File: config.mk
export PLATFORM = ihp-sg13g2
export DESIGN_NAME = int_res_mem_arb_flat
export DESIGN_NICKNAME = d
export VERILOG_FILES = /design/src/rtl/int_res_mem_arb_if.sv /design/src/rtl/int_res_mem_arb.sv /design/src/flat_wrapper.sv
export SDC_FILE = /design/constraint.sdc
export NUM_CORES = 1
export LEC_CHECK = 0
export BUFFER_PORTS_ARGS = -buffer_cell sg13g2_buf_2
export CAP_MARGIN = 40
export CORE_MARGIN = 20
export CORE_UTILIZATION = 43
export DETAILED_ROUTE_END_ITERATION = 8
export PLACE_DENSITY = 0.85
export REMOVE_ABC_BUFFERS = 1
export SLEW_MARGIN = 15
export SYNTH_ARGS = -nofsm -noshare
export SYNTH_HDL_FRONTEND = slang
export SYNTH_HIERARCHICAL = 1
export SYNTH_SLANG_ARGS = --single-unit
File: constraint.sdc
create_clock -name clk -period 4.1 [get_ports clk]
set_clock_uncertainty 0.15 [all_clocks]
set_input_delay 0.615 -clock clk [delete_from_list [all_inputs] [get_ports clk]]
set_output_delay 0.615 -clock clk [all_outputs]
set_load 0.005 [all_outputs]
File: src/rtl/int_res_mem_arb_if.sv
// Requester and memory-side bundle of the intermediate-results memory arbiter.
// slave = arbiter side, master = requesters plus memory model.
interface int_res_mem_arb_if #(
  parameter int N_REQ  = 3,
  parameter int ADDR_W = 16,
  parameter int DATA_W = 32
);
  logic [N_REQ-1:0]             rd_req, rd_lock, rd_width, rd_gnt, rd_rvalid;
  logic [N_REQ-1:0][ADDR_W-1:0] rd_addr;
  logic [DATA_W-1:0]            rd_rdata;
  logic [N_REQ-1:0]             wr_req, wr_lock, wr_width, wr_gnt;
  logic [N_REQ-1:0][ADDR_W-1:0] wr_addr;
  logic [N_REQ-1:0][DATA_W-1:0] wr_data;
  logic                         mem_rd_en, mem_rd_width;
  logic [ADDR_W-1:0]            mem_rd_addr;
  logic [DATA_W-1:0]            mem_rd_data;
  logic                         mem_wr_en, mem_wr_width;
  logic [ADDR_W-1:0]            mem_wr_addr;
  logic [DATA_W-1:0]            mem_wr_data;
  logic [15:0]                  conflict_cnt;
  logic                         oor_err;

  modport slave (
    input  rd_req, rd_lock, rd_addr, rd_width, wr_req, wr_lock, wr_addr, wr_width, wr_data,
           mem_rd_data,
    output rd_gnt, rd_rvalid, rd_rdata, wr_gnt, mem_rd_en, mem_rd_addr, mem_rd_width,
           mem_wr_en, mem_wr_addr, mem_wr_width, mem_wr_data, conflict_cnt, oor_err
  );
  modport master (
    output rd_req, rd_lock, rd_addr, rd_width, wr_req, wr_lock, wr_addr, wr_width, wr_data,
           mem_rd_data,
    input  rd_gnt, rd_rvalid, rd_rdata, wr_gnt, mem_rd_en, mem_rd_addr, mem_rd_width,
           mem_wr_en, mem_wr_addr, mem_wr_width, mem_wr_data, conflict_cnt, oor_err
  );
endinterface

File: src/rtl/int_res_mem_arb.sv
// Round-robin read/write arbiter for the banked intermediate-results memory,
// with per-port lock, read-vs-write bank conflict stall and out-of-range flag.
module int_res_mem_arb_rr #(
  parameter int N  = 3,
  parameter int IW = 2
) (
  input  logic [N-1:0]  req,
  input  logic [N-1:0]  lock,
  input  logic [IW-1:0] ptr,
  input  logic          lock_act,
  output logic          any,
  output logic [IW-1:0] idx
);
  always_comb begin
    any = 1'b0;
    idx = ptr;
    if (lock_act && req[ptr] && lock[ptr]) any = 1'b1;
    else
      for (int i = 1; i <= N; i++)
        if (!any && req[(int'(ptr) + i) % N]) begin
          any = 1'b1;
          idx = IW'((int'(ptr) + i) % N);
        end
  end
endmodule

module int_res_mem_arb #(
  parameter int N_REQ      = 3,
  parameter int ADDR_W     = 16,
  parameter int DATA_W     = 32,
  parameter int BANK_DEPTH = 4096
) (
  input logic                clk,
  input logic                rst_n,
  int_res_mem_arb_if.slave   bus
);
  localparam int          IW    = (N_REQ > 1) ? $clog2(N_REQ) : 1;
  localparam int unsigned LIMIT = 4 * BANK_DEPTH;

  // Out-of-range addresses land in bank 0, so they conflict as bank 0 accesses.
  function automatic logic [3:0] bank_mask(input logic [ADDR_W-1:0] a, input logic w);
    int unsigned b;
    b = (32'(a) >= LIMIT) ? 0 : 32'(a) / BANK_DEPTH;
    if (w) return b[0] ? 4'b1010 : 4'b0101;
    return 4'b0001 << b[1:0];
  endfunction

  logic [IW-1:0]    rd_ptr, wr_ptr, rd_idx, wr_idx;
  logic             rd_lact, wr_lact, rd_any, wr_any, rd_ok, wr_ok, conflict;
  logic [N_REQ-1:0] rd_rvalid;
  logic [15:0]      conflict_cnt;
  logic             oor_err;
  logic [ADDR_W-1:0] rd_a, wr_a;
  logic             rd_w, wr_w;

  int_res_mem_arb_rr #(.N(N_REQ), .IW(IW)) u_rd (
    .req(bus.rd_req), .lock(bus.rd_lock), .ptr(rd_ptr), .lock_act(rd_lact),
    .any(rd_any), .idx(rd_idx));
  int_res_mem_arb_rr #(.N(N_REQ), .IW(IW)) u_wr (
    .req(bus.wr_req), .lock(bus.wr_lock), .ptr(wr_ptr), .lock_act(wr_lact),
    .any(wr_any), .idx(wr_idx));

  assign rd_a = bus.rd_addr[rd_idx];
  assign rd_w = bus.rd_width[rd_idx];
  assign wr_a = bus.wr_addr[wr_idx];
  assign wr_w = bus.wr_width[wr_idx];

  // Write always wins a bank clash; the read is simply not granted this cycle.
  assign conflict = rd_any && wr_any && (|(bank_mask(rd_a, rd_w) & bank_mask(wr_a, wr_w)));
  assign rd_ok    = rst_n && rd_any && !conflict;
  assign wr_ok    = rst_n && wr_any;

  assign bus.rd_gnt       = rd_ok ? (N_REQ'(1) << rd_idx) : '0;
  assign bus.wr_gnt       = wr_ok ? (N_REQ'(1) << wr_idx) : '0;
  assign bus.mem_rd_en    = rd_ok;
  assign bus.mem_rd_addr  = rd_ok ? rd_a : '0;
  assign bus.mem_rd_width = rd_ok && rd_w;
  assign bus.mem_wr_en    = wr_ok;
  assign bus.mem_wr_addr  = wr_ok ? wr_a : '0;
  assign bus.mem_wr_width = wr_ok && wr_w;
  assign bus.mem_wr_data  = wr_ok ? bus.wr_data[wr_idx] : {DATA_W{1'b0}};
  assign bus.rd_rvalid    = rd_rvalid;
  assign bus.rd_rdata     = (|rd_rvalid) ? bus.mem_rd_data : '0;
  assign bus.conflict_cnt = conflict_cnt;
  assign bus.oor_err      = oor_err;

  always_ff @(posedge clk or negedge rst_n) begin
    if (!rst_n) begin
      rd_ptr       <= IW'(N_REQ - 1);
      wr_ptr       <= IW'(N_REQ - 1);
      rd_lact      <= 1'b0;
      wr_lact      <= 1'b0;
      rd_rvalid    <= '0;
      conflict_cnt <= '0;
      oor_err      <= 1'b0;
    end else begin
      rd_rvalid <= bus.rd_gnt;
      if (rd_ok) begin
        rd_ptr  <= rd_idx;
        rd_lact <= bus.rd_lock[rd_idx];
      end else if (!bus.rd_req[rd_ptr]) rd_lact <= 1'b0;
      if (wr_ok) begin
        wr_ptr  <= wr_idx;
        wr_lact <= bus.wr_lock[wr_idx];
      end else if (!bus.wr_req[wr_ptr]) wr_lact <= 1'b0;
      if (conflict && conflict_cnt != 16'hFFFF) conflict_cnt <= conflict_cnt + 16'd1;
      if ((rd_ok && 32'(rd_a) >= LIMIT) || (wr_ok && 32'(wr_a) >= LIMIT)) oor_err <= 1'b1;
    end
  end
endmodule

File: src/flat_wrapper.sv
// flat-port wrapper written by rule: the top's interface ports become plain ports
module int_res_mem_arb_flat 
#(
  parameter int N_REQ      = 3,
  parameter int ADDR_W     = 16,
  parameter int DATA_W     = 32,
  parameter int BANK_DEPTH = 4096
)
  (clk, rst_n, bus_rd_req, bus_rd_lock, bus_rd_addr, bus_rd_width, bus_wr_req, bus_wr_lock, bus_wr_addr, bus_wr_width, bus_wr_data, bus_mem_rd_data, bus_rd_gnt, bus_rd_rvalid, bus_rd_rdata, bus_wr_gnt, bus_mem_rd_en, bus_mem_rd_addr, bus_mem_rd_width, bus_mem_wr_en, bus_mem_wr_addr, bus_mem_wr_width, bus_mem_wr_data, bus_conflict_cnt, bus_oor_err);
  int_res_mem_arb_if #(.N_REQ(N_REQ), .ADDR_W(ADDR_W), .DATA_W(DATA_W)) bus_i ();
  input logic clk;
  input logic rst_n;
  input wire logic [$bits(bus_i.rd_req)-1:0] bus_rd_req;
  input wire logic [$bits(bus_i.rd_lock)-1:0] bus_rd_lock;
  input wire logic [$bits(bus_i.rd_addr)-1:0] bus_rd_addr;
  input wire logic [$bits(bus_i.rd_width)-1:0] bus_rd_width;
  input wire logic [$bits(bus_i.wr_req)-1:0] bus_wr_req;
  input wire logic [$bits(bus_i.wr_lock)-1:0] bus_wr_lock;
  input wire logic [$bits(bus_i.wr_addr)-1:0] bus_wr_addr;
  input wire logic [$bits(bus_i.wr_width)-1:0] bus_wr_width;
  input wire logic [$bits(bus_i.wr_data)-1:0] bus_wr_data;
  input wire logic [$bits(bus_i.mem_rd_data)-1:0] bus_mem_rd_data;
  output wire logic [$bits(bus_i.rd_gnt)-1:0] bus_rd_gnt;
  output wire logic [$bits(bus_i.rd_rvalid)-1:0] bus_rd_rvalid;
  output wire logic [$bits(bus_i.rd_rdata)-1:0] bus_rd_rdata;
  output wire logic [$bits(bus_i.wr_gnt)-1:0] bus_wr_gnt;
  output wire logic [$bits(bus_i.mem_rd_en)-1:0] bus_mem_rd_en;
  output wire logic [$bits(bus_i.mem_rd_addr)-1:0] bus_mem_rd_addr;
  output wire logic [$bits(bus_i.mem_rd_width)-1:0] bus_mem_rd_width;
  output wire logic [$bits(bus_i.mem_wr_en)-1:0] bus_mem_wr_en;
  output wire logic [$bits(bus_i.mem_wr_addr)-1:0] bus_mem_wr_addr;
  output wire logic [$bits(bus_i.mem_wr_width)-1:0] bus_mem_wr_width;
  output wire logic [$bits(bus_i.mem_wr_data)-1:0] bus_mem_wr_data;
  output wire logic [$bits(bus_i.conflict_cnt)-1:0] bus_conflict_cnt;
  output wire logic [$bits(bus_i.oor_err)-1:0] bus_oor_err;
  assign bus_i.rd_req = bus_rd_req;
  assign bus_i.rd_lock = bus_rd_lock;
  assign bus_i.rd_addr = bus_rd_addr;
  assign bus_i.rd_width = bus_rd_width;
  assign bus_i.wr_req = bus_wr_req;
  assign bus_i.wr_lock = bus_wr_lock;
  assign bus_i.wr_addr = bus_wr_addr;
  assign bus_i.wr_width = bus_wr_width;
  assign bus_i.wr_data = bus_wr_data;
  assign bus_i.mem_rd_data = bus_mem_rd_data;
  assign bus_rd_gnt = bus_i.rd_gnt;
  assign bus_rd_rvalid = bus_i.rd_rvalid;
  assign bus_rd_rdata = bus_i.rd_rdata;
  assign bus_wr_gnt = bus_i.wr_gnt;
  assign bus_mem_rd_en = bus_i.mem_rd_en;
  assign bus_mem_rd_addr = bus_i.mem_rd_addr;
  assign bus_mem_rd_width = bus_i.mem_rd_width;
  assign bus_mem_wr_en = bus_i.mem_wr_en;
  assign bus_mem_wr_addr = bus_i.mem_wr_addr;
  assign bus_mem_wr_width = bus_i.mem_wr_width;
  assign bus_mem_wr_data = bus_i.mem_wr_data;
  assign bus_conflict_cnt = bus_i.conflict_cnt;
  assign bus_oor_err = bus_i.oor_err;
  int_res_mem_arb #(.N_REQ(N_REQ), .ADDR_W(ADDR_W), .DATA_W(DATA_W), .BANK_DEPTH(BANK_DEPTH)) u_core (.clk(clk), .rst_n(rst_n), .bus(bus_i));
endmodule
Word level (Yosys, flattened, before mapping)
Index checks and enable logic that the tools add are counted.
Word-level totals
  register bits after elaboration: 26
  input port bits: 244
  logic and storage cells: 146
Cells by class
  $add $sub $neg: 7
  divide/modulo/power cells: 6
  order comparisons: 12
  equal/unequal tests: 3
  shifts and indexed selects: 4
  mux-type cells: 80
  bitwise operators: 1
  reductions and logical operators: 26
Operators with widths (count)
  $lt 32x4->1 const B: 6
  $mod 32x3->32 const B: 6
  $mux 32: 3
  $bmux 16 s2: 2
  $bmux 32 s2: 1
  $mux 16: 4
  $mux 1: 38
  $ge 16x15->1 const B: 2
  $bmux 1 s2: 14
  $mux 4: 6
  $mux 2: 10
  $logic_and 1x1->1: 18
  $add 16x1->16 const B: 1
  $ne 16x16->1 const B: 1
  $add 2x2->3 const B: 4
  $lt 2x3->1 const B: 4
  $shl 1x2->4 const A: 2
  $add 2x1->3 const B: 2
  $mux 3: 2
  $shl 1x2->3 const A: 2
  $logic_not 1->1: 5
  $and 4x4->4: 1
  $ne 2x1->1 const B: 2
  $reduce_or 4->1: 1
  2 further kinds: 2

Longest topological paths before layout
  word-level depth: 29
  mapped depth: 17

Hierarchy
Netlist, hierarchy kept.
By module, submodules not included
  int_res_mem_arb: times used 1, cells each 405, area an instance 5651.1 µm², seq. area each 1273.7 µm²
  int_res_mem_arb_rr: times used 2, cells each 22, area an instance 210.5 µm², seq. area each 0.0 µm²

Least setup slack after synthesis
No wires, ideal clock.
  path kind: in2out
  start: input bus_rd_lock[0]
  end: output bus_rd_gnt[0]
  arrival: 2.152 ns
  data required time: 3.335 ns
  setup slack: 1.183 ns
  cell stages on the path: 16
  buffers on the path: 5
  cell sequence: mux2_1 -> a221oi_1 -> a21oi_1 -> o21ai_1 -> buf_8 -> nor2b_2 -> buf_8 -> a22oi_1 -> nand3b_1 -> xor2_1 -> and3_1 -> buf_4 -> o21ai_1 -> buf_8 -> buf_8 -> nor3_1
Between the ends
  word-level cells in the longest chain between the ends: 17
  elaborated cells on any way between the ends: 25
  classes of those cells: order compare: 1; shift: 2; mux: 14; bitwise: 1; reduce/logical: 7
Ends and longest elaborated chain
  start, declared: line flat_wrapper.sv:14  | input wire logic [$bits(bus_i.rd_lock)-1:0] bus_rd_lock;
  $bmux 1 s2 *: line int_res_mem_arb.sv:17  | if (lock_act && req[ptr] && lock[ptr]) any = 1'b1;
  $mux 1 (implied by the code) *: line int_res_mem_arb.sv:17
  $logic_and 1x1->1 *: line int_res_mem_arb.sv:17
  $mux 2 *: line int_res_mem_arb.sv:17
  net u_core.rd_idx[1]: line int_res_mem_arb.sv:48  | logic [IW-1:0] rd_ptr, wr_ptr, rd_idx, wr_idx;
  $bmux 16 s2: line int_res_mem_arb.sv:63  | assign rd_a = bus.rd_addr[rd_idx];
  $mux 16 (implied by the code): line int_res_mem_arb.sv:63
  $ge 16x15->1: line int_res_mem_arb.sv:43  | b = (32'(a) >= LIMIT) ? 0 : 32'(a) / BANK_DEPTH;
  $mux 2: line int_res_mem_arb.sv:43
  $mux 4 (2 in a row): line int_res_mem_arb.sv:44  | if (w) return b[0] ? 4'b1010 : 4'b0101;
  $mux 4: line int_res_mem_arb.sv:45  | return 4'b0001 << b[1:0];
  $and 4x4->4: line int_res_mem_arb.sv:69  | assign conflict = rd_any && wr_any && (|(bank_mask(rd_a, rd_w) & bank_mask(wr_a, wr_w)));
  $reduce_or 4->1: line int_res_mem_arb.sv:69
  $logic_and 1x1->1: line int_res_mem_arb.sv:69
  $logic_not 1->1: line int_res_mem_arb.sv:70  | assign rd_ok = rst_n && rd_any && !conflict;
  $logic_and 1x1->1: line int_res_mem_arb.sv:70
  $mux 3 *: line int_res_mem_arb.sv:73  | assign bus.rd_gnt = rd_ok ? (N_REQ'(1) << rd_idx) : '0;
  end, declared: line flat_wrapper.sv:23  | output wire logic [$bits(bus_i.rd_gnt)-1:0] bus_rd_gnt;
Mark *: on every way through the listed nets, which the timed path passes. The rest lies on a longest branch. The select of a mux whose other input is x is not followed.

Worst setup path after layout
  start: input bus_wr_req[0]
  end: output bus_mem_rd_addr[8]
Between the ends
  word-level cells in the longest chain between the ends: 26
  elaborated cells on any way between the ends: 45
  classes of those cells: order compare: 1; shift: 1; mux: 31; bitwise: 1; reduce/logical: 11
Ends and longest elaborated chain
  start, declared: line flat_wrapper.sv:17  | input wire logic [$bits(bus_i.wr_req)-1:0] bus_wr_req;
  $bmux 1 s2: line int_res_mem_arb.sv:20  | if (!any && req[(int'(ptr) + i) % N]) begin
  $mux 1 (implied by the code) (2 in a row): line int_res_mem_arb.sv:20
  $mux 1: line int_res_mem_arb.sv:20
  $mux 1: line int_res_mem_arb.sv:17
  $logic_not 1->1: line int_res_mem_arb.sv:20
  $logic_and 1x1->1: line int_res_mem_arb.sv:20
  $mux 1: line int_res_mem_arb.sv:20
  $mux 1: line int_res_mem_arb.sv:17
  [... 4 more ...]
  net u_core.wr_idx[0]: line int_res_mem_arb.sv:48
  [... 4 more ...]
  $mux 4 (2 in a row): line int_res_mem_arb.sv:44
  $mux 4 *: line int_res_mem_arb.sv:45
  $and 4x4->4 *: line int_res_mem_arb.sv:69
  $reduce_or 4->1 *: line int_res_mem_arb.sv:69
  $logic_and 1x1->1 *: line int_res_mem_arb.sv:69
  $logic_not 1->1 *: line int_res_mem_arb.sv:70
  $logic_and 1x1->1 *: line int_res_mem_arb.sv:70
  $mux 16 *: line int_res_mem_arb.sv:76  | assign bus.mem_rd_addr = rd_ok ? rd_a : '0;
  end, declared: line flat_wrapper.sv:28  | output wire logic [$bits(bus_i.mem_rd_addr)-1:0] bus_mem_rd_addr;
Marks and branches as above.

==> out/metrics.yaml <==
fin_nets: 1083
status: "finished, final reports clean"
cts_resized: 0
yosys_warnings: 6
htreeDepth: 2
drive_gt1_frac: 0.465
die_h_um: 159
r2r-start: "u_core/wr_ptr[0]"
io_pins: 370
cts_tree: "done"
avgSynthCellArea_um2: 13.5
area_growth_pct: 55.7
min_from: "u_core/bus.conflict_cnt[2]"
start_util: 0.452
grt_pass1_wl_mm: 40.4
cts.path.max_buffers: 2
timing.fmax_mhz: 275
post-place-ws_ns: 0.488
clkTransAtPathRegs_ns: 0.04
vias: 5084
antenna_found_initial: 0
critical_path_class: "in2out"
relSlewSlack: 0.893
ys_types: 32
grt_overflow: 0
ys_seq_area_frac: 0.210
wl_per_cell_um: 33.8
hold_violations: 0
syn_inst: 449
switching_share: 0.381
grt_pass1_vias: 4950
num-fill-cells: 672
core_area_um2: 13400
clock_latency_ns: 0.19
final_area_um2: 9460
final_cell_mix: "buf_2, mux2_1, nor2_1, a22oi_1, buf_1"
fin_crit_sh: 0.887
cts.sinks: 26
dpl.hpwl_mm: 25.5
wl_mm: 28.4
p_switching_uw: 596
antennaDiodeCount: 0
required_ns: 3.34
drtIter0Drc: 439
taps: 0
gp_routability_congestion: 0.762
drc: 0
die_area_um2: 25200
synth_seq_cells: 26
syn-cell-area_um2: 6070
p_seq_frac: 0.296
slew_viol_final: 0
tightest_slew_ns: 0.268
cp-startpoint: "bus_wr_req[0]"
setup_viol: 0
port_buffers: 369
end_kind: "primary output"
p_int_uw: 968
drv_fanout: 0
path_max_fanout: 8
core.rowCount: 30
critPathLaunchType: "primary input"
power_density_nw_per_um2: 165
viasPerCell: 6.06
crit_arrival_ns: 2.87
p_clk_frac: 0.062
root_buffer: "buf_4"
leakagePower_nw: 323
ir_worst_vdd_v: 0.00488
cap_violations: 0
dieWidth_um: 159
mostFrequentLayoutCell: "buf_2"
grt.total_usage: 0.146
cts_buffers: 5
rsz0062_at_grt: "no"
worstHoldPathType: "reg2reg"
drtAntennaViolNets: 0
cts_setup_buffers: 0
cts_hold_buf: 0
layout_setup_ws_ns: 0.463
dr.pass1.iters: 4
grt_max_degree: 9
period_needed_ns: 3.64
combPwrFrac: 0.641
place_area_um2: 9370
[flip-flops by register name, indices dropped and copies added, names as in the netlist]
name,count
u_core/wr_lact,1
u_core/bus.oor_err,1
u_core/bus.conflict_cnt,16
u_core/rd_lact,1
u_core/wr_ptr,2
u_core/rd_ptr,2
u_core/bus.rd_rvalid,3
[metal layers]
metal,GRT usage,wire (µm),part of all wire
Metal2,0.339,12600,0.44
Metal4,0.00715,1840,0.065
Metal3,0.248,13800,0.49
Metal5,0.000553,120,0.0042
[power groups by stage]
stage	registers, mW	clock network (mW)	logic (mW)
final	0.463	0.0977	1.00
after global routing	0.469	0.111	1.08
after CTS	0.463	0.101	0.993
after detailed placement	0.467	0	0.989
after global placement	0.464	0	0.957
after floorplan	0.457	0	0.585
[final timing paths]
check,end,slack [ns],cells past startpoint
setup / recovery,bus_mem_rd_addr[8],0.46,17
hold / removal,u_core/bus.conflict_cnt[2],0.15,1
setup reg to reg,u_core/rd_ptr[0],1.29,14
hold reg to reg,u_core/bus.conflict_cnt[2],0.15,1
max in group asynchronous,u_core/bus.conflict_cnt[15],2.75,3
min in group asynchronous,u_core/bus.conflict_cnt[7],0.50,1
[cell usage after synthesis]
cell type,n,area [µm²]
and3_1,2,25.4
buf_2,1,9.07
buf_8,8,189
buf_1,27,196
nor2b_1,35,318
nand2_1,15,109
nand2_2,1,10.9
xor2_1,10,145
a21oi_1,8,72.6
nand3b_1,7,88.9
o21ai_1,10,90.7
nor4_1,2,21.8
or2_1,2,18.1
nand4_1,3,32.7
and2_1,3,27.2
and4_1,1,14.5
nand2b_1,5,45.4
nand3_1,11,99.8
mux2_1,76,1380
xnor2_1,4,58.1
a221oi_1,2,29.0
inv_2,1,7.26
nor3_1,12,109
a22oi_1,69,749
nor2_1,72,523
or4_1,1,14.5
nor4_2,10,218
nor2b_2,2,25.4
dfrbpq_1,26,1270
inv_1,17,92.5
buf_4,3,43.5
a21o_1,3,38.1
[worst max-delay path, stage by stage]
cell and delay, ns:
buf_2 0.08, nor2_1 0.12, a21oi_1 0.06, o21ai_1 0.10, a21o_1 0.17, buf_2 0.18, buf_1 0.16, mux2_1 0.19
a22oi_1 0.12, nand3b_1 0.11, xor2_1 0.07, and3_1 0.15, o21ai_1 0.23, buf_1 0.17, buf_1 0.19, nor2_1 0.08
buf_2 0.09
[metrics by stage]
step	power (mW)	TNS (ns)	hold slack, ns	utilization	cells
6_report	1.56	0	0.151	0.703	839
5_1_grt	1.66	0	0.168	0.703	839
4_1_cts	1.56	0	0.152	0.703	839
3_5_place_dp	1.46	0	0.138	0.697	832
3_3_place_gp	1.42	0	0.128	0.697	832
2_1_floorplan	1.04	-14.05	0.122	-	410
[logic make-up (layout without fill, tap and decap cells)]
group | Yosys count | after routing | synth area share
AND/OR/NAND/NOR | 184 | 184 | 0.280
AO/OA/AOI/OAI | 92 | 92 | 0.161
multiplexers | 76 | 76 | 0.227
buffers and inverters | 57 | 447 | 0.0884
flip-flops | 26 | 26 | 0.210
XOR/XNOR | 14 | 14 | 0.0335
[layout make-up]
type,count,area [µm²],area share
inverter,18,99.8,0.0106
clock buffer,5,72.6,0.00767
multi-input combinational,366,4260,0.451
sequential,26,1270,0.135
clock inverter,2,10.9,0.00115
timing repair buffer,422,3740,0.395
Power figures use the tool's default switching activity.
